### config.mk
export PLATFORM = ihp-sg13g2
export DESIGN_NAME = mixed_precision_alu_scheduler
export DESIGN_NICKNAME = d
export VERILOG_FILES = /design/src/rtl/mixed_precision_alu_scheduler.sv
export SDC_FILE = /design/constraint.sdc
export NUM_CORES = 1
export LEC_CHECK = 0
export BUFFER_PORTS_ARGS = -buffer_cell sg13g2_buf_2
export CORE_ASPECT_RATIO = 0.5
export CORE_UTILIZATION = 45
export DETAILED_ROUTE_END_ITERATION = 16
export PLACE_DENSITY = 0.82
export SLEW_MARGIN = 20
export SYNTH_ARGS = -nofsm -noshare
export SYNTH_HDL_FRONTEND = slang
export SYNTH_SLANG_ARGS = --single-unit
export TNS_END_PERCENT = 50
### constraint.sdc
create_clock -name clk -period 2.4 [get_ports clk]
set_input_delay 0.12 -clock clk [delete_from_list [all_inputs] [get_ports clk]]
set_output_delay 0.12 -clock clk [all_outputs]
set_load 0.01 [all_outputs]
### src/rtl/mixed_precision_alu_scheduler.sv
// ---------------------------------------------------------------------------
// mixed_precision_alu_scheduler
//
// Shares one fixed-latency 16-bit ALU among N_REQ requesters. A round-robin
// arbiter picks at most one request per cycle. The winner's operands are
// registered onto the ALU port. A {valid, id, err} tag follows each accepted
// operation through a shift pipeline, so responses come back in acceptance
// order and line up with the ALU's result. A divide by zero is never issued
// to the ALU. Its tag carries err=1 and the response reports 16'hFFFF.
//
// Parameters
//   N_REQ      number of requesters (2..8)
//   ALU_LAT    ALU cycles from operand sample to result
//
// Ports
//   clk, rst                 clock, synchronous active-high reset
//   en                       grant enable; low drains in-flight work
//   req_valid / req_ready    per-requester handshake (ready is one-hot or 0)
//   req_op/req_a/req_b       packed per-requester payload
//                            (op: 00 add, 01 mul, 10 sub, 11 div)
//   alu_op/alu_a/alu_b       registered operands to the shared ALU
//   alu_result               ALU result, ALU_LAT cycles after sampling
//   resp_valid/id/data/err   one-cycle response strobe with payload
//   busy                     work in flight or FSM not idle
// ---------------------------------------------------------------------------
module mixed_precision_alu_scheduler #(
    parameter int N_REQ   = 4,
    parameter int ALU_LAT = 2
) (
    input  logic                      clk,
    input  logic                      rst,
    input  logic                      en,
    input  logic [N_REQ-1:0]          req_valid,
    output logic [N_REQ-1:0]          req_ready,
    input  logic [N_REQ*2-1:0]        req_op,
    input  logic [N_REQ*16-1:0]       req_a,
    input  logic [N_REQ*16-1:0]       req_b,
    output logic [1:0]                alu_op,
    output logic [15:0]               alu_a,
    output logic [15:0]               alu_b,
    input  logic [15:0]               alu_result,
    output logic                      resp_valid,
    output logic [$clog2(N_REQ)-1:0]  resp_id,
    output logic [15:0]               resp_data,
    output logic                      resp_err,
    output logic                      busy
);

    localparam int IDW = $clog2(N_REQ);

    typedef enum logic [1:0] {
        ST_IDLE  = 2'd0,
        ST_ISSUE = 2'd1,
        ST_DRAIN = 2'd2
    } state_t;

    typedef struct packed {
        logic           valid;
        logic [IDW-1:0] id;
        logic           err;
    } tag_t;

    state_t         state_r;
    logic [IDW-1:0] last_grant_r;
    logic [1:0]     alu_op_r;
    logic [15:0]    alu_a_r;
    logic [15:0]    alu_b_r;
    tag_t           issue_tag_r;
    tag_t           tag_pipe_r [ALU_LAT+1];

    logic [1:0]     op_arr_s [N_REQ];
    logic [15:0]    a_arr_s  [N_REQ];
    logic [15:0]    b_arr_s  [N_REQ];

    logic           grant_found_s;
    logic [IDW-1:0] grant_idx_s;
    int             cand_sum_s;
    logic [IDW-1:0] cand_idx_s;
    logic           any_valid_s;
    logic           accept_s;
    logic [1:0]     win_op_s;
    logic [15:0]    win_a_s;
    logic [15:0]    win_b_s;
    logic           div0_s;
    logic [N_REQ-1:0] req_ready_s;
    logic           inflight_next_s;
    logic           busy_s;
    logic           resp_valid_s;
    logic [IDW-1:0] resp_id_s;
    logic [15:0]    resp_data_s;
    logic           resp_err_s;

    // Split the packed request buses into per-requester arrays.
    for (genvar g = 0; g < N_REQ; g++) begin : g_unpack
        assign op_arr_s[g] = req_op[2*g +: 2];
        assign a_arr_s[g]  = req_a[16*g +: 16];
        assign b_arr_s[g]  = req_b[16*g +: 16];
    end

    assign any_valid_s = |req_valid;
    assign win_op_s    = op_arr_s[grant_idx_s];
    assign win_a_s     = a_arr_s[grant_idx_s];
    assign win_b_s     = b_arr_s[grant_idx_s];
    assign div0_s      = (win_op_s == 2'b11) && (win_b_s == 16'd0);

    // Round-robin search: first valid requester after last_grant, wrapping.
    always_comb begin
        grant_found_s = 1'b0;
        grant_idx_s   = '0;
        cand_sum_s    = 0;
        cand_idx_s    = '0;
        for (int k = 1; k <= N_REQ; k++) begin
            cand_sum_s = int'(last_grant_r) + k;
            if (cand_sum_s >= N_REQ) begin
                cand_sum_s = cand_sum_s - N_REQ;
            end else begin
                cand_sum_s = cand_sum_s;
            end
            cand_idx_s = cand_sum_s[IDW-1:0];
            if (!grant_found_s && req_valid[cand_idx_s]) begin
                grant_found_s = 1'b1;
                grant_idx_s   = cand_idx_s;
            end else begin
                grant_found_s = grant_found_s;
            end
        end
    end

    // Only the ISSUE state with enable may hand out the one-hot grant.
    assign accept_s = (state_r == ST_ISSUE) && en && grant_found_s;

    // One-hot ready for the arbitration winner.
    always_comb begin
        req_ready_s = '0;
        if (accept_s) begin
            req_ready_s[grant_idx_s] = 1'b1;
        end else begin
            req_ready_s = '0;
        end
    end

    // Work that will still be in flight after the coming edge. The last
    // tag stage is excluded because it retires this cycle. This lets the FSM
    // reach IDLE on the same edge the final response retires.
    always_comb begin
        inflight_next_s = issue_tag_r.valid;
        for (int j = 0; j < ALU_LAT; j++) begin
            inflight_next_s = inflight_next_s | tag_pipe_r[j].valid;
        end
        busy_s = inflight_next_s | tag_pipe_r[ALU_LAT].valid | (state_r != ST_IDLE);
    end

    // Response decode from the oldest tag; payload forced to zero when idle.
    always_comb begin
        resp_valid_s = tag_pipe_r[ALU_LAT].valid;
        resp_id_s    = '0;
        resp_data_s  = 16'd0;
        resp_err_s   = 1'b0;
        if (tag_pipe_r[ALU_LAT].valid) begin
            resp_id_s   = tag_pipe_r[ALU_LAT].id;
            resp_err_s  = tag_pipe_r[ALU_LAT].err;
            resp_data_s = tag_pipe_r[ALU_LAT].err ? 16'hFFFF : alu_result;
        end else begin
            resp_id_s   = '0;
            resp_err_s  = 1'b0;
            resp_data_s = 16'd0;
        end
    end

    // Scheduler FSM: IDLE -> ISSUE on demand, DRAIN when disabled or empty.
    always_ff @(posedge clk) begin
        if (rst) begin
            state_r <= ST_IDLE;
        end else begin
            case (state_r)
                ST_IDLE: begin
                    if (en && any_valid_s) state_r <= ST_ISSUE;
                    else                   state_r <= ST_IDLE;
                end
                ST_ISSUE: begin
                    if (!en)                                  state_r <= ST_DRAIN;
                    else if (!any_valid_s && !inflight_next_s) state_r <= ST_DRAIN;
                    else                                      state_r <= ST_ISSUE;
                end
                ST_DRAIN: begin
                    if (en && any_valid_s)   state_r <= ST_ISSUE;
                    else if (!inflight_next_s) state_r <= ST_IDLE;
                    else                     state_r <= ST_DRAIN;
                end
                default: state_r <= ST_IDLE;
            endcase
        end
    end

    // Grant pointer, ALU operand registers and the tag shift pipeline.
    always_ff @(posedge clk) begin
        if (rst) begin
            last_grant_r <= IDW'(N_REQ - 1);
            alu_op_r     <= 2'b00;
            alu_a_r      <= 16'd0;
            alu_b_r      <= 16'd0;
            issue_tag_r  <= '0;
            for (int j = 0; j <= ALU_LAT; j++) begin
                tag_pipe_r[j] <= '0;
            end
        end else begin
            if (accept_s) begin
                last_grant_r <= grant_idx_s;
            end else begin
                last_grant_r <= last_grant_r;
            end
            // A divide by zero keeps the ALU port quiet; the tag still travels.
            if (accept_s && !div0_s) begin
                alu_op_r <= win_op_s;
                alu_a_r  <= win_a_s;
                alu_b_r  <= win_b_s;
            end else begin
                alu_op_r <= 2'b00;
                alu_a_r  <= 16'd0;
                alu_b_r  <= 16'd0;
            end
            issue_tag_r.valid <= accept_s;
            issue_tag_r.id    <= accept_s ? grant_idx_s : '0;
            issue_tag_r.err   <= accept_s & div0_s;
            tag_pipe_r[0]     <= issue_tag_r;
            for (int j = 1; j <= ALU_LAT; j++) begin
                tag_pipe_r[j] <= tag_pipe_r[j-1];
            end
        end
    end

    assign req_ready  = req_ready_s;
    assign alu_op     = alu_op_r;
    assign alu_a      = alu_a_r;
    assign alu_b      = alu_b_r;
    assign resp_valid = resp_valid_s;
    assign resp_id    = resp_id_s;
    assign resp_data  = resp_data_s;
    assign resp_err   = resp_err_s;
    assign busy       = busy_s;

endmodule

### ihp-sg13g2_excerpts/config.mk
# From ihp-sg13g2/config.mk (excerpt)
# A value set with ?= is a default, which the design's own settings replace.
export DONT_USE_CELLS += \
sg13g2_lgcp_1 \
sg13g2_sighold \
sg13g2_slgcp_1 \
sg13g2_dfrbp_2
export MIN_ROUTING_LAYER    ?= Metal2
export MAX_ROUTING_LAYER    ?= Metal5
### ihp-sg13g2_excerpts/tech.lef
# From ihp-sg13g2/lef/sg13g2_tech.lef (excerpt)
LAYER Metal1
  TYPE ROUTING ;
  DIRECTION HORIZONTAL ;
  PITCH 0.42 ;
  WIDTH 0.16 ;
END Metal1
LAYER Metal2
  TYPE ROUTING ;
  DIRECTION VERTICAL ;
  PITCH 0.48 ;
  WIDTH 0.20 ;
END Metal2
LAYER Metal3
  TYPE ROUTING ;
  DIRECTION HORIZONTAL ;
  PITCH 0.42 ;
  WIDTH 0.20 ;
END Metal3
LAYER Metal4
  TYPE ROUTING ;
  DIRECTION VERTICAL ;
  PITCH 0.48 ;
  WIDTH 0.20 ;
END Metal4
LAYER Metal5
  TYPE ROUTING ;
  DIRECTION HORIZONTAL ;
  PITCH 0.42 ;
  WIDTH 0.20 ;
END Metal5
# From ihp-sg13g2/lef/sg13g2_stdcell.lef (excerpt)
SITE CoreSite
  CLASS CORE ;
  SIZE 0.48 BY 3.78 ;
END CoreSite
### ihp-sg13g2_excerpts/setRC.tcl
# From ihp-sg13g2/setRC.tcl (excerpt)
# kohm/um and pF/um, for estimates until the routed wires are extracted.
set_layer_rc -layer Metal2 -resistance 2.53519E-03 -capacitance 1.69121E-04
set_layer_rc -layer Metal3 -resistance 1.54329E-03 -capacitance 1.82832E-04
set_layer_rc -layer Metal4 -resistance 6.31424E-04 -capacitance 1.66454E-04
set_layer_rc -layer Metal5 -resistance 6.84051E-04 -capacitance 8.57431E-05
set_wire_rc -signal -resistance 2.07259E-03 -capacitance 1.73072E-04
set_wire_rc -clock -resistance 2.48603E-03 -capacitance 1.44812E-04
### ihp-sg13g2_excerpts/cells.lib
/* Excerpt of the cell library that the flow read, with its values unchanged. It holds, for a
   selection of cell families, the type with the most instances after synthesis of run 1. It also
   covers part of the worst setup path after layout of run 1. Some of that path's arcs have their
   delay table, in full. Of an arc's conditions, only those that set its delay on the path are kept.
   Everything else is left out. */
/* ihp-sg13g2/lib/sg13g2_stdcell_typ_1p20V_25C.lib */
library (sg13g2_stdcell_typ_1p20V_25C) {
  delay_model : table_lookup;
  capacitive_load_unit (1,pf);
  leakage_power_unit : "1pW";
  time_unit : "1ns";
  voltage_unit : "1V";
  input_threshold_pct_fall : 50;
  input_threshold_pct_rise : 50;
  nom_temperature : 25;
  nom_voltage : 1.2;
  output_threshold_pct_fall : 50;
  output_threshold_pct_rise : 50;
  slew_lower_threshold_pct_fall : 20;
  slew_lower_threshold_pct_rise : 20;
  slew_upper_threshold_pct_fall : 80;
  slew_upper_threshold_pct_rise : 80;
  operating_conditions (sg13g2_stdcell_typ_1p20V_25C) {
    process : 1;
    temperature : 25;
    voltage : 1.2;
  }
  lu_table_template (TIMING_DELAY_7x7ds1) {
    variable_1 : input_net_transition;
    variable_2 : total_output_net_capacitance;
  }
  cell (sg13g2_a21oi_1) {
    area : 9.072;
    cell_leakage_power : 114.477;
    pin (Y) {
      direction : "output";
      function : "!((A1*A2)+B1)";
    }
    pin (A1) {
      direction : "input";
      capacitance : 0.00301392;
      rise_capacitance : 0.00298592;
      fall_capacitance : 0.00304192;
    }
    pin (A2) {
      direction : "input";
      capacitance : 0.00304949;
      rise_capacitance : 0.00309582;
      fall_capacitance : 0.00300316;
    }
    pin (B1) {
      direction : "input";
      capacitance : 0.00287829;
      rise_capacitance : 0.0029488;
      fall_capacitance : 0.00280779;
    }
  }
  cell (sg13g2_a22oi_1) {
    area : 10.8486;
    pin (Y) {
      direction : "output";
      function : "!((A1*A2)+(B1*B2))";
      timing () {
        related_pin : "B1";
        timing_sense : negative_unate;
        timing_type : combinational;
        when : "(A1 * !A2)";
        cell_fall (TIMING_DELAY_7x7ds1) {
          index_1 ("0.0186, 0.0966, 0.174, 0.3294, 0.6408, 1.263, 2.5074");
          index_2 ("0.001, 0.0234, 0.039, 0.0648, 0.108, 0.18, 0.3");
          values ( \
            "0.0392895, 0.132523, 0.196442, 0.30198, 0.478713, 0.772767, 1.26256", \
            "0.0650739, 0.169775, 0.234439, 0.340291, 0.517098, 0.811561, 1.30114", \
            "0.0807496, 0.201356, 0.269038, 0.376183, 0.553323, 0.847641, 1.33809", \
            "0.101953, 0.253105, 0.329126, 0.443632, 0.624518, 0.919581, 1.40981", \
            "0.129183, 0.333669, 0.427206, 0.559187, 0.756708, 1.06264, 1.55541", \
            "0.164868, 0.452975, 0.575339, 0.742205, 0.976654, 1.3183, 1.8381", \
            "0.213162, 0.613124, 0.787726, 1.0131, 1.31454, 1.73101, 2.32556" \
          );
        }
      }
    }
    pin (A1) {
      direction : "input";
      capacitance : 0.00310361;
      rise_capacitance : 0.00308057;
      fall_capacitance : 0.00312665;
    }
    pin (A2) {
      direction : "input";
      capacitance : 0.00309569;
      rise_capacitance : 0.00314706;
      fall_capacitance : 0.00304433;
    }
    pin (B1) {
      direction : "input";
      capacitance : 0.00303787;
      rise_capacitance : 0.00317505;
      fall_capacitance : 0.0029007;
    }
    pin (B2) {
      direction : "input";
      capacitance : 0.00301539;
      rise_capacitance : 0.00307879;
      fall_capacitance : 0.002952;
    }
  }
  cell (sg13g2_and4_1) {
    area : 14.5152;
    pin (X) {
      direction : "output";
      function : "(A*B*C*D)";
      timing () {
        related_pin : "C";
        timing_sense : positive_unate;
        timing_type : combinational;
        cell_rise (TIMING_DELAY_7x7ds1) {
          index_1 ("0.0186, 0.0966, 0.174, 0.3294, 0.6408, 1.263, 2.5074");
          index_2 ("0.001, 0.0234, 0.039, 0.0648, 0.108, 0.18, 0.3");
          values ( \
            "0.135677, 0.218892, 0.264012, 0.336482, 0.456441, 0.65585, 0.988265", \
            "0.163985, 0.247489, 0.292928, 0.36531, 0.48539, 0.684994, 1.01794", \
            "0.185561, 0.270213, 0.315775, 0.388469, 0.508559, 0.708161, 1.04128", \
            "0.219531, 0.307341, 0.353256, 0.42628, 0.546785, 0.74646, 1.07889", \
            "0.270197, 0.363509, 0.410133, 0.483019, 0.603446, 0.803371, 1.13614", \
            "0.337828, 0.445484, 0.495133, 0.56716, 0.688023, 0.887675, 1.21953", \
            "0.431613, 0.562597, 0.6174, 0.694354, 0.817206, 1.01706, 1.35046" \
          );
        }
      }
    }
    pin (A) {
      direction : "input";
      capacitance : 0.00236977;
      rise_capacitance : 0.0023564;
      fall_capacitance : 0.00238314;
    }
    pin (B) {
      direction : "input";
      capacitance : 0.00249579;
      rise_capacitance : 0.00253026;
      fall_capacitance : 0.00246131;
    }
    pin (C) {
      direction : "input";
      capacitance : 0.00249119;
      rise_capacitance : 0.00253497;
      fall_capacitance : 0.00244741;
    }
    pin (D) {
      direction : "input";
      capacitance : 0.00249915;
      rise_capacitance : 0.00255237;
      fall_capacitance : 0.00244592;
    }
  }
  cell (sg13g2_dfrbpq_1) {
    area : 48.9888;
    cell_leakage_power : 510.516;
    pin (Q) {
      direction : "output";
      function : "IQ";
    }
    pin (CLK) {
      direction : "input";
      capacitance : 0.00276968;
      rise_capacitance : 0.00296935;
      fall_capacitance : 0.00253673;
    }
    pin (D) {
      direction : "input";
      capacitance : 0.00141962;
      rise_capacitance : 0.00140953;
      fall_capacitance : 0.00142972;
    }
    pin (RESET_B) {
      direction : "input";
      capacitance : 0.00508666;
      rise_capacitance : 0.00509659;
      fall_capacitance : 0.00507838;
    }
    ff (IQ,IQN) {
      clear : "RESET_B'";
      clocked_on : "CLK";
      next_state : "D";
    }
  }
  cell (sg13g2_mux4_1) {
    area : 38.1024;
    cell_leakage_power : 464.975;
    pin (X) {
      direction : "output";
      function : "(A0*(!S0*!S1))+(A1*(S0*!S1))+(A2*(!S0*S1))+(A3*(S0*S1))";
    }
    pin (A0) {
      direction : "input";
      capacitance : 0.0027824;
      rise_capacitance : 0.00282588;
      fall_capacitance : 0.00273892;
    }
    pin (A1) {
      direction : "input";
      capacitance : 0.00275974;
      rise_capacitance : 0.00280055;
      fall_capacitance : 0.00271894;
    }
    pin (A2) {
      direction : "input";
      capacitance : 0.00278105;
      rise_capacitance : 0.0028228;
      fall_capacitance : 0.0027393;
    }
    pin (A3) {
      direction : "input";
      capacitance : 0.00284281;
      rise_capacitance : 0.00288339;
      fall_capacitance : 0.00280222;
    }
    pin (S0) {
      direction : "input";
      capacitance : 0.00824878;
      rise_capacitance : 0.00983066;
      fall_capacitance : 0.0066669;
    }
    pin (S1) {
      direction : "input";
      capacitance : 0.00501805;
      rise_capacitance : 0.0050733;
      fall_capacitance : 0.0049628;
    }
  }
  cell (sg13g2_nor2_1) {
    area : 7.2576;
    pin (Y) {
      direction : "output";
      function : "!(A+B)";
      timing () {
        related_pin : "A";
        timing_sense : negative_unate;
        timing_type : combinational;
        cell_rise (TIMING_DELAY_7x7ds1) {
          index_1 ("0.0186, 0.0966, 0.174, 0.3294, 0.6408, 1.263, 2.5074");
          index_2 ("0.001, 0.0234, 0.039, 0.0648, 0.108, 0.18, 0.3");
          values ( \
            "0.0419479, 0.172917, 0.262696, 0.410879, 0.65908, 1.07259, 1.76256", \
            "0.0656106, 0.20404, 0.294121, 0.442904, 0.691418, 1.10509, 1.79543", \
            "0.078468, 0.231196, 0.322426, 0.471306, 0.720053, 1.13415, 1.82326", \
            "0.0942048, 0.278964, 0.376611, 0.528871, 0.778382, 1.19248, 1.88214", \
            "0.113173, 0.354733, 0.468592, 0.635964, 0.89528, 1.31255, 2.0027", \
            "0.138483, 0.462657, 0.607311, 0.806095, 1.09842, 1.54006, 2.23976", \
            "0.171975, 0.607649, 0.801928, 1.06065, 1.41535, 1.92632, 2.68189" \
          );
        }
      }
    }
    pin (A) {
      direction : "input";
      capacitance : 0.00304068;
      rise_capacitance : 0.00301218;
      fall_capacitance : 0.00306918;
    }
    pin (B) {
      direction : "input";
      capacitance : 0.00291906;
      rise_capacitance : 0.00299277;
      fall_capacitance : 0.00284534;
    }
  }
}
# Cells and area after synthesis of run 1, for the excerpt's cell types
[synth_cells_by_type] lib_cell="dfrbpq_1" n=54 total_area_um2=2645.4
[synth_cells_by_type] lib_cell="mux4_1" n=34 total_area_um2=1295.5
[synth_cells_by_type] lib_cell="a21oi_1" n=24 total_area_um2=217.7
[synth_cells_by_type] lib_cell="nor2_1" n=5 total_area_um2=36.3
[synth_cells_by_type] lib_cell="a22oi_1" n=2 total_area_um2=21.7
[synth_cells_by_type] lib_cell="and4_1" n=1 total_area_um2=14.5
[synth_cells_by_type] lib_cell="types not in the excerpt (23)" n=142 total_area_um2=1333.6
[synth_cells_by_type] lib_cell="all cells" n=262 total_area_um2=5564.7

# Cell delays on the worst setup path of the routed design of run 1
# With extracted wires. A load is pins plus wire; the timer also models wire resistance, so a delay can differ from the table's value at that load.
[layout_path_start] path_kind="register to register" launch_clock_arrival_ns=0.1703
[layout_path_arcs] lib_cell="dfrbpq_1" pins="CLK -> Q" edge_in_out="rise -> fall" input_wire_delay_ns=0.0000 input_slew_ns=0.0290 fanout=6 output_load_pF=0.0286 cell_delay_ns=0.2257 out_arrival_ns=0.3960
[layout_path_arcs] lib_cell="mux2_1" pins="S -> X" edge_in_out="fall -> rise" input_wire_delay_ns=0.0001 input_slew_ns=0.0933 fanout=1 output_load_pF=0.0040 cell_delay_ns=0.1566 out_arrival_ns=0.5527
[layout_path_arcs] lib_cell="a22oi_1" pins="B1 -> Y" edge_in_out="rise -> fall" input_wire_delay_ns=0.0000 input_slew_ns=0.0362 fanout=1 output_load_pF=0.0042 cell_delay_ns=0.0586 out_arrival_ns=0.6114
[layout_path_arcs] lib_cell="o21ai_1" pins="B1 -> Y" edge_in_out="fall -> rise" input_wire_delay_ns=0.0000 input_slew_ns=0.0668 fanout=3 output_load_pF=0.0156 cell_delay_ns=0.0991 out_arrival_ns=0.7105
[layout_path_arcs] lib_cell="buf_2" pins="A -> X" edge_in_out="rise -> rise" input_wire_delay_ns=0.0003 input_slew_ns=0.1830 fanout=6 output_load_pF=0.0668 cell_delay_ns=0.2202 out_arrival_ns=0.9310
[layout_path_arcs] lib_cell="buf_1" pins="A -> X" edge_in_out="rise -> rise" input_wire_delay_ns=0.0010 input_slew_ns=0.1431 fanout=6 output_load_pF=0.0558 cell_delay_ns=0.2521 out_arrival_ns=1.1840
[layout_path_arcs] lib_cell="mux4_1" pins="S0 -> X" edge_in_out="rise -> fall" input_wire_delay_ns=0.0005 input_slew_ns=0.2315 fanout=2 output_load_pF=0.0066 cell_delay_ns=0.2937 out_arrival_ns=1.4782
[layout_path_arcs] lib_cell="nor2_1" pins="A -> Y" edge_in_out="fall -> rise" input_wire_delay_ns=0.0000 input_slew_ns=0.0509 fanout=1 output_load_pF=0.0038 cell_delay_ns=0.0682 out_arrival_ns=1.5464
[layout_path_arcs] lib_cell="and4_1" pins="C -> X" edge_in_out="rise -> rise" input_wire_delay_ns=0.0000 input_slew_ns=0.0541 fanout=7 output_load_pF=0.0346 cell_delay_ns=0.2641 out_arrival_ns=1.8105
[layout_path_arcs] lib_cell="buf_1" pins="A -> X" edge_in_out="rise -> rise" input_wire_delay_ns=0.0008 input_slew_ns=0.1566 fanout=8 output_load_pF=0.0372 cell_delay_ns=0.2042 out_arrival_ns=2.0155
[layout_path_arcs] lib_cell="a21oi_1" pins="A1 -> Y" edge_in_out="rise -> fall" input_wire_delay_ns=0.0003 input_slew_ns=0.1573 fanout=1 output_load_pF=0.0030 cell_delay_ns=0.0939 out_arrival_ns=2.1097
[layout_capture] t_arrival_ns=2.1097 required_time_ns=2.4448 setup_slack_ns=0.3351

==> results of run 1 <==
-- sequential cells by signal, indices dropped and copies added, names as in the netlist --
| name | cells |
|---|---|
| issue_tag_r | 4 |
| alu_op | 2 |
| alu_b | 16 |
| state_r | 2 |
| alu_a | 16 |
| last_grant_r | 2 |
| tag_pipe_r | 12 |
-- worst register-to-register path: stages (launching register included) --
cell and delay (ns):
dfrbpq_1 0.23, mux2_1 0.16, a22oi_1 0.06, o21ai_1 0.10
buf_2 0.22, buf_1 0.25, mux4_1 0.29, nor2_1 0.07
and4_1 0.26, buf_1 0.20, a21oi_1 0.09
-- synth_stat cells, drive strengths merged, types with 2 or more instances --
cell type	count
nor2	5
nand2	19
a22oi	2
or4	2
and2	22
nand2b	3
nor4	3
dfrbpq	54
nor2b	17
o21ai	19
or3	2
inv	20
buf	24
nor3	4
a21oi	24
mux4	34
-- logic make-up (layout without fill, tap and decap cells) --
kind of cell           after synthesis  after routing  share of synthesized area [%]
AO/OA/AOI/OAI                       46             46                           7.66
buffers and inverters               44            279                           7.63
flip-flops                          54             54                           47.5
multiplexers                        35             35                           23.6
other                                1             54                          0.130
AND/OR/NAND/NOR                     82             82                           13.4
-- report_power, final --
part | switching (mW) | internal [mW]
Clock | 0.195 | 0.278
Sequential | 0.00454 | 1.24
Combinational | 0.130 | 0.214
Total | 0.330 | 1.73
-- worst max-delay path by stage --
| stage | start | end | slack [ns] | depth (start not counted) |
|---|---|---|---|---|
| final | last_grant_r[1]$_SDFFE_PP1P_ | alu_a[15]$_SDFF_PP0_ | 0.34 | 10 |
| after global routing | last_grant_r[1]$_SDFFE_PP1P_ | alu_a[12]$_SDFF_PP0_ | 0.18 | 9 |
| after CTS | last_grant_r[1]$_SDFFE_PP1P_ | alu_a[15]$_SDFF_PP0_ | 0.33 | 10 |
| after detailed placement | req_valid[1] | alu_a[12]$_SDFF_PP0_ | 0.30 | 10 |
| after global placement | req_valid[1] | alu_a[7]$_SDFF_PP0_ | 0.36 | 11 |
| after floorplan | last_grant_r[1]$_SDFFE_PP1P_ | alu_a[0]$_SDFF_PP0_ | 0.66 | 10 |
-- stage by stage --
| stage | setup slack, ns | utilization, % | cell area (um^2) | power, mW | hold WS, ns |
|---|---|---|---|---|---|
| 6_report | 0.335 | 67.9 | 8050 | 2.06 | 0.0870 |
| 5_1_grt | 0.177 | 67.9 | 8050 | 2.13 | 0.0873 |
| 4_1_cts | 0.329 | 67.9 | 8050 | 2.07 | 0.0799 |
| 3_5_place_dp | 0.304 | 66.0 | 7830 | 1.59 | 0.249 |
| 3_3_place_gp | 0.362 | 66.0 | 7830 | 1.59 | 0.248 |
| 2_1_floorplan | 0.662 | - | 5950 | 1.48 | 0.245 |
-- layout make-up --
class	count	area, um^2
clock inverter	2	10.9
multi-input combinational	163	2490
sequential	54	2650
tie	54	392
inverter	20	109
fill	594	3810
clock buffer	9	212
timing repair buffer	248	2200
-- per-layer routing --
layer	routed length [um]	GRT usage, %	vias up
Metal1	-	-	1532
Metal2	8660	23.9	1246
Metal3	5490	12.0	44
Metal4	322	0.361	0
Metal5	0	0	-
==> results.yml, run 1 <==
outcome:
  outcome: "complete, no violations"
timing:
  fin_skew_ns: 0.00127
  hold_viol: 0
  relSlewSlack_pct: 85.1
  rsz0062_at_grt: "no"
  fmax_mhz: 484
  timing.final.crit_share_pct: 86.0
  tns_ns: 0
  worst_pin_slew_ns: 0.373
  fanout_violations: 0
  final_max_slew_viol_count: 0
  setup_viol: 0
  period_needed_ns: 2.06
worst_setup_path:
  cpLargestDelayFamily: "buffers and inverters"
  cp_slowest_cell: "mux4_1"
  cp-start-kind: "register"
  crit_type: "reg2reg"
  r2r_cells: 10
  cp_num_buf_inv: 3
  crit_arrival_ns: 2.11
  cp.required_ns: 2.44
  slowest_delay_ns: 0.29
  r2r_slack_ns: 0.34
  worstSetupEndpointType: "register"
  reg2reg_from: "last_grant_r[1]$_SDFFE_PP1P_"
  path_cells: "mux2_1 > a22oi_1 > o21ai_1 > buf_2 > buf_1 > mux4_1 > nor2_1 > and4_1 > buf_1 > a21oi_1"
  path_max_fanout: 8
  cp_common_cell: "buf_1"
  r2r_end: "alu_a[15]$_SDFF_PP0_"
min_path:
  hold_start: "rst"
  hold_path_class: "in2reg"
  whs_endpoint: "tag_pipe_r[0][10]$_SDFF_PP0_"
  hold_depth: 2
synthesis:
  syn_area_per_cell_um2: 21.2
  syn_inst: 262
  synth_ff_type: "dfrbpq_1"
  synth_seq_cells: 54
  ys_top_cells_by_area: "dfrbpq_1 48%, mux4_1 23%, a21oi_1 3.9%"
  syn_area_um2: 5560
  ys_types: 29
  synth-seq-area-share_pct: 47.5
  yosysWarnings: 2
  synth_top_area_share_pct: 47.5
  yosysTopAreaCell: "dfrbpq_1"
floorplan:
  die_x_um: 192
  ios: 218
  core_area_um2: 11900
  chipHeight_um: 114
  core.rowCount: 20
  start_util_pct: 46.9
  die-area_um2: 21800
  nWellTaps: 0
clock_tree:
  clock-sinks: 54
  cts_buffer_depth: 2
  ctsResizeCount: 0
  cts.clk_slew.worst_paths_ns: 0.03
  postCtsSetupBuffers: 0
  h-tree-depth: 3
  cts_made_buffers: 9
  cts_tree: "done"
  clock_latency_ns: 0.17
  root_buffer: "buf_8"
  postCtsHoldBufs: 0
layout:
  final_common_cell: "buf_2"
  antenna_cells: 0
  layout_common_cells: "218 x buf_2, 54 x dfrbpq_1, 54 x tiehi"
  drive_gt1_share_pct: 41.5
  syn_to_final_growth_pct: 44.7
  stdcell_count: 550
  nets: 709
global_routing:
  grt_first_pass_wirelength_um: 21100
  grt_max_degree: 9
  grt_pass1_vias: 3021
  grt_overflow: 0
  track_usage_pct: 8.66
  antenna_found_initial: 0
placed_design:
  dpl.cell_count: 539
  port_buffers: 217
  hpwl_um: 12900
  routabilityCongestion: 0.598
power_and_ir_drop:
  p_leak_nw: 289
  vdd_ir_drop_max_uv: 3460
  p_per_area_nw_per_um2: 256
detailed_routing:
  drt_iter0_drc: 140
  routed_wl_um: 14500
  drc: 0
  wl_per_cell_um: 26.3
  drt_first_pass_iters: 4
  via_count: 2822
  final_antenna_net_count: 0
  routed_via_density: 5.13
run:
  cap_violations: 0
No activity file was read; power rests on OpenSTA's default activity.
==> inputs of run 2 (changes only) <==
- CELL_PAD_IN_SITES_DETAIL_PLACEMENT: default -> 1
- CELL_PAD_IN_SITES_GLOBAL_PLACEMENT: default -> 1
- CORE_UTILIZATION: 45 -> 34
- PLACE_DENSITY: 0.82 -> 0.93
==> run 2 against run 1 <==
Effect of this change: non-clock buffer count rose by 1; total power up 0.99%; wire length increased by 17%; first-iteration DRC count up 3.6%; design area grew 0.34%; maximum frequency decreased by 5.2%; combinational power increased by 3%; die area increased by 24%; largest cell class unchanged.
==> results.yml, run 2 (same netlist as run 1, synthesis figures left out) <==
clock_tree:
  ctsResizeCount: 0
  root_buffer: "buf_8"
  cts_tree: "done"
  cts_made_buffers: 9
  postCtsHoldBufs: 0
  clock_latency_ns: 0.17
  cts.clk_slew.worst_paths_ns: 0.03
  clock-sinks: 54
  h-tree-depth: 3
  cts_buffer_depth: 2
  postCtsSetupBuffers: 0
power_and_ir_drop:
  seqPwrFrac_pct: 59.7
  switching_share_pct: 16.7
  p_sw_uw: 348
  clockPowerShare_pct: 23.3
  p_leak_nw: 472
  combPwrFrac_pct: 17.0
  p_int_mw: 1.73
  p_per_area_nw_per_um2: 257
  vdd_ir_drop_max_uv: 1750
detailed_routing:
  routed_via_density: 5.29
  drc: 0
  final_antenna_net_count: 0
  drt_first_pass_iters: 4
  drt_iter0_drc: 145
  via_count: 2917
  routed_wl_um: 16900
  wl_per_cell_um: 30.6
worst_setup_path:
  crit_arrival_ns: 2.22
  path_max_fanout: 8
  cp_num_buf_inv: 3
  slowest_delay_ns: 0.33
  cp.required_ns: 2.44
  cpLargestDelayFamily: "buffers and inverters"
  cp_slowest_cell: "mux4_1"
  cp_common_cell: "buf_1"
  worstSetupEndpointType: "register"
  path_cells: "mux2_1 > a22oi_1 > o21ai_1 > buf_8 > buf_1 > mux4_1 > nor2_1 > and4_1 > buf_1 > a21oi_1"
  crit_type: "reg2reg"
  cp-start-kind: "register"
layout:
  fill_cells: 1082
  fin_area_um2: 8080
  antenna_cells: 0
  syn_to_final_growth_pct: 45.2
  stdcell_count: 551
  nets: 710
  layout_common_cells: "220 x buf_2, 54 x dfrbpq_1, 54 x tiehi"
  fin_util_pct: 51.5
  final_common_cell: "buf_2"
  multi_input_comb_area_um2: 2490
  seqCellArea_um2: 2650
  drive_gt1_share_pct: 41.9
timing:
  fanout_violations: 0
  holdWs_ns: 0.115
  setup_viol: 0
  fmax_mhz: 459
  worst_pin_slew_ns: 0.430
  timing.final.crit_share_pct: 90.7
  tns_ns: 0
  fin_skew_ns: 0.00216
  rsz0062_at_grt: "no"
  period_needed_ns: 2.18
  relSlewSlack_pct: 82.9
  hold_viol: 0
  final_max_slew_viol_count: 0
global_routing:
  grt_pass1_vias: 3095
  antenna_found_initial: 0
  grt_max_degree: 9
  grt_overflow: 0
  grt_first_pass_wirelength_um: 24300
  track_usage_pct: 8.11
floorplan:
  core_area_um2: 15700
  start_util_pct: 35.5
  nWellTaps: 0
  core.rowCount: 23
  ios: 218
  die_x_um: 216
  die-area_um2: 27100
  chipHeight_um: 125
placed_design:
  routabilityCongestion: 0.581
  hpwl_um: 14700
  port_buffers: 217
  dpl.cell_count: 540
  dpl_cell_area_um2: 7860
outcome:
  outcome: "complete, no violations"
min_path:
  hold_path_class: "in2reg"
run:
  cap_violations: 0
==> run 2: cell count changes in the layout (fill, tap and decap cells not counted) <==
cell   delta
buf_2     +2
buf_1     -2
buf_8     +1
==> run 2: through the flow <==
stage / setup slack (ns) / power (mW)
final: 0.222 / 2.08
after global routing: 0.0870 / 2.15
after CTS: 0.232 / 2.09
after detailed placement: 0.202 / 1.60
after global placement: 0.285 / 1.59
after floorplan: 0.662 / 1.48
==> run 2: area by class of cell <==
cell class,count,share of cell area [%]
Timing Repair Buffer,249,27.5
Sequential cell,54,32.7
Clock buffer,9,2.63
Tie cell,54,4.85
Clock inverter,2,0.135
Inverter,20,1.35
Multi-Input combinational cell,163,30.8
==> run 2: path summary, 6_finish.rpt <==
check	from	end	slack [ns]	cells past startpoint
max reg2reg	last_grant_r[1]$_SDFFE_PP1P_	alu_a[4]$_SDFF_PP0_	0.22	10
max	last_grant_r[1]$_SDFFE_PP1P_	alu_a[4]$_SDFF_PP0_	0.22	10
min	rst	tag_pipe_r[0][11]$_SDFF_PP0_	0.12	2
min reg2reg	tag_pipe_r[0][6]$_SDFF_PP0_	tag_pipe_r[0][10]$_SDFF_PP0_	0.26	1
==> run 2: layer usage <==
metal	up-vias	global-route usage [%]	wire [um]	part of all wire [%]
Metal1	1532	-	-	-
Metal2	1344	23.2	10500	62
Metal3	41	10.3	5980	35
Metal4	0	0.377	423	2.5
Metal5	-	0	0	0
==> run 2: power groups by stage <==
stage	registers (mW)	clock network [mW]	logic, mW
2_1_floorplan	1.25	0	0.230
3_3_place_gp	1.25	0	0.340
3_5_place_dp	1.25	0	0.350
4_1_cts	1.24	0.501	0.352
5_1_grt	1.24	0.533	0.379
6_report	1.24	0.485	0.353
==> run 2: worst register-to-register path, delay by kind of cell, from the launching register on <==
| kind | cells | stage delay [ns] |
|---|---|---|
| AND/OR/NAND/NOR | 2 | 0.33 |
| flip-flops | 1 | 0.23 |
| multiplexers | 2 | 0.51 |
| AO/OA/AOI/OAI | 3 | 0.34 |
| buffers and inverters | 3 | 0.66 |
==> inputs of run 3 (changes only) <==
- CELL_PAD_IN_SITES_DETAIL_PLACEMENT: 1 -> 0
==> run 3 against run 2 <==
Effect of this change: utilization unchanged; critical path depth stayed put; final cell count stayed put; non-clock buffer count stayed put; setup slack gained 0.012 ns; largest cell class unchanged; highest routed layer unchanged.
==> results.yml, run 3 (same netlist as run 1, synthesis figures left out) <==
clock_tree:
  cts_made_buffers: 9
  clock_latency_ns: 0.17
  cts_buffer_depth: 2
  ctsResizeCount: 0
  root_buffer: "buf_8"
  cts.clk_slew.worst_paths_ns: 0.03
  postCtsSetupBuffers: 0
  h-tree-depth: 3
  clock-sinks: 54
  cts_tree: "done"
  postCtsHoldBufs: 0
layout:
  antenna_cells: 0
  seqCellArea_um2: 2650
  layout_common_cells: "220 x buf_2, 54 x dfrbpq_1, 54 x tiehi"
  multi_input_comb_area_um2: 2490
  drive_gt1_share_pct: 41.9
  final_common_cell: "buf_2"
  fill_cells: 897
  nets: 710
  syn_to_final_growth_pct: 45.2
global_routing:
  grt_first_pass_wirelength_um: 22500
  track_usage_pct: 7.42
  antenna_found_initial: 0
  grt_pass1_vias: 3010
  grt_max_degree: 9
  grt_overflow: 0
detailed_routing:
  drt_first_pass_iters: 4
  routed_wl_um: 15500
  final_antenna_net_count: 0
  drt_iter0_drc: 134
  drc: 0
  wl_per_cell_um: 28.0
  routed_via_density: 5.07
  via_count: 2796
placed_design:
  routabilityCongestion: 0.581
  port_buffers: 217
  hpwl_um: 13600
floorplan:
  core_area_um2: 15700
  chipHeight_um: 125
  ios: 218
  die_x_um: 216
  die-area_um2: 27100
  core.rowCount: 23
  start_util_pct: 35.5
  nWellTaps: 0
timing:
  rsz0062_at_grt: "no"
  tns_ns: 0
  fin_skew_ns: 0.00215
  holdWs_ns: 0.120
  fanout_violations: 0
  relSlewSlack_pct: 84.6
  fmax_mhz: 462
  hold_viol: 0
  setup_viol: 0
  worst_pin_slew_ns: 0.386
  period_needed_ns: 2.17
  final_max_slew_viol_count: 0
  timing.final.crit_share_pct: 90.2
worst_setup_path:
  cp-start-kind: "register"
  cp.required_ns: 2.44
  path_max_fanout: 8
  worstSetupEndpointType: "register"
  crit_arrival_ns: 2.20
  reg2reg_from: "last_grant_r[1]$_SDFFE_PP1P_"
  r2r_slack_ns: 0.23
  crit_type: "reg2reg"
  cp-endpoint: "alu_a[7]$_SDFF_PP0_"
  crit_path_start: "last_grant_r[1]$_SDFFE_PP1P_"
  r2r_end: "alu_a[7]$_SDFF_PP0_"
  r2r_cells: 10
min_path:
  hold_path_class: "in2reg"
  hold_depth: 2
power_and_ir_drop:
  p_leak_nw: 528
  p_per_area_nw_per_um2: 256
  power_mw: 2.07
  vdd_ir_drop_max_uv: 2780
run:
  cap_violations: 0
outcome:
  outcome: "complete, no violations"
run 3: cell counts in the layout (fill, tap and decap cells not counted):
No cell type changed its count.
run 3: worst min-delay path by stage:
stage                                      startpoint                            to
after floorplan                                    en         state_r[0]$_SDFF_PP0_
after global routing                              rst  tag_pipe_r[0][11]$_SDFF_PP0_
after detailed placement  tag_pipe_r[0][6]$_SDFF_PP0_  tag_pipe_r[0][10]$_SDFF_PP0_
after CTS                                         rst  tag_pipe_r[0][11]$_SDFF_PP0_
after global placement    tag_pipe_r[0][6]$_SDFF_PP0_  tag_pipe_r[0][10]$_SDFF_PP0_
final                                             rst  tag_pipe_r[0][11]$_SDFF_PP0_
run 3: power breakdown:
group	switching [mW]	total (mW)	internal [mW]
clock	0.197	0.475	0.278
combinational	0.133	0.349	0.216
sequential	0.00516	1.24	1.24
total	0.335	2.07	1.73
run 3: worst max-delay path: stages, from the launching register on:
cell      delay [ns]
dfrbpq_1        0.22
nand2_1         0.05
a21oi_1         0.07
o21ai_1         0.26
buf_8           0.18
buf_1           0.27
mux4_1          0.32
nor2_1          0.07
and4_1          0.26
buf_1           0.21
a21oi_1         0.10
run 3: layer usage:
layer   routed length [um]  up-vias  GRT usage [%]  share of wire [%]
Metal1                   -     1536              -                  -
Metal2                9590     1237           21.0                 62
Metal3                5740       23           9.91                 37
Metal4                 118        0              0               0.76
Metal5                   0        -              0                  0
run 3: layout make-up:
class                           count  share of cell area [%]
Sequential cell                    54                    32.7
Multi-Input combinational cell    163                    30.8
Timing Repair Buffer              249                    27.5
Tie cell                           54                    4.85
Clock buffer                        9                    2.63
Inverter                           20                    1.35
Clock inverter                      2                   0.135
run 3: per-stage QoR:
step / std cells / util [%] / worst slack [ns] / instance area, um^2
2_1_floorplan: 315 / - / 0.662 / 5950
3_3_place_gp: 540 / 50.1 / 0.285 / 7860
3_5_place_dp: 540 / 50.1 / 0.213 / 7860
4_1_cts: 551 / 51.5 / 0.236 / 8080
5_1_grt: 551 / 51.5 / 0.0479 / 8080
6_report: 551 / 51.5 / 0.235 / 8080
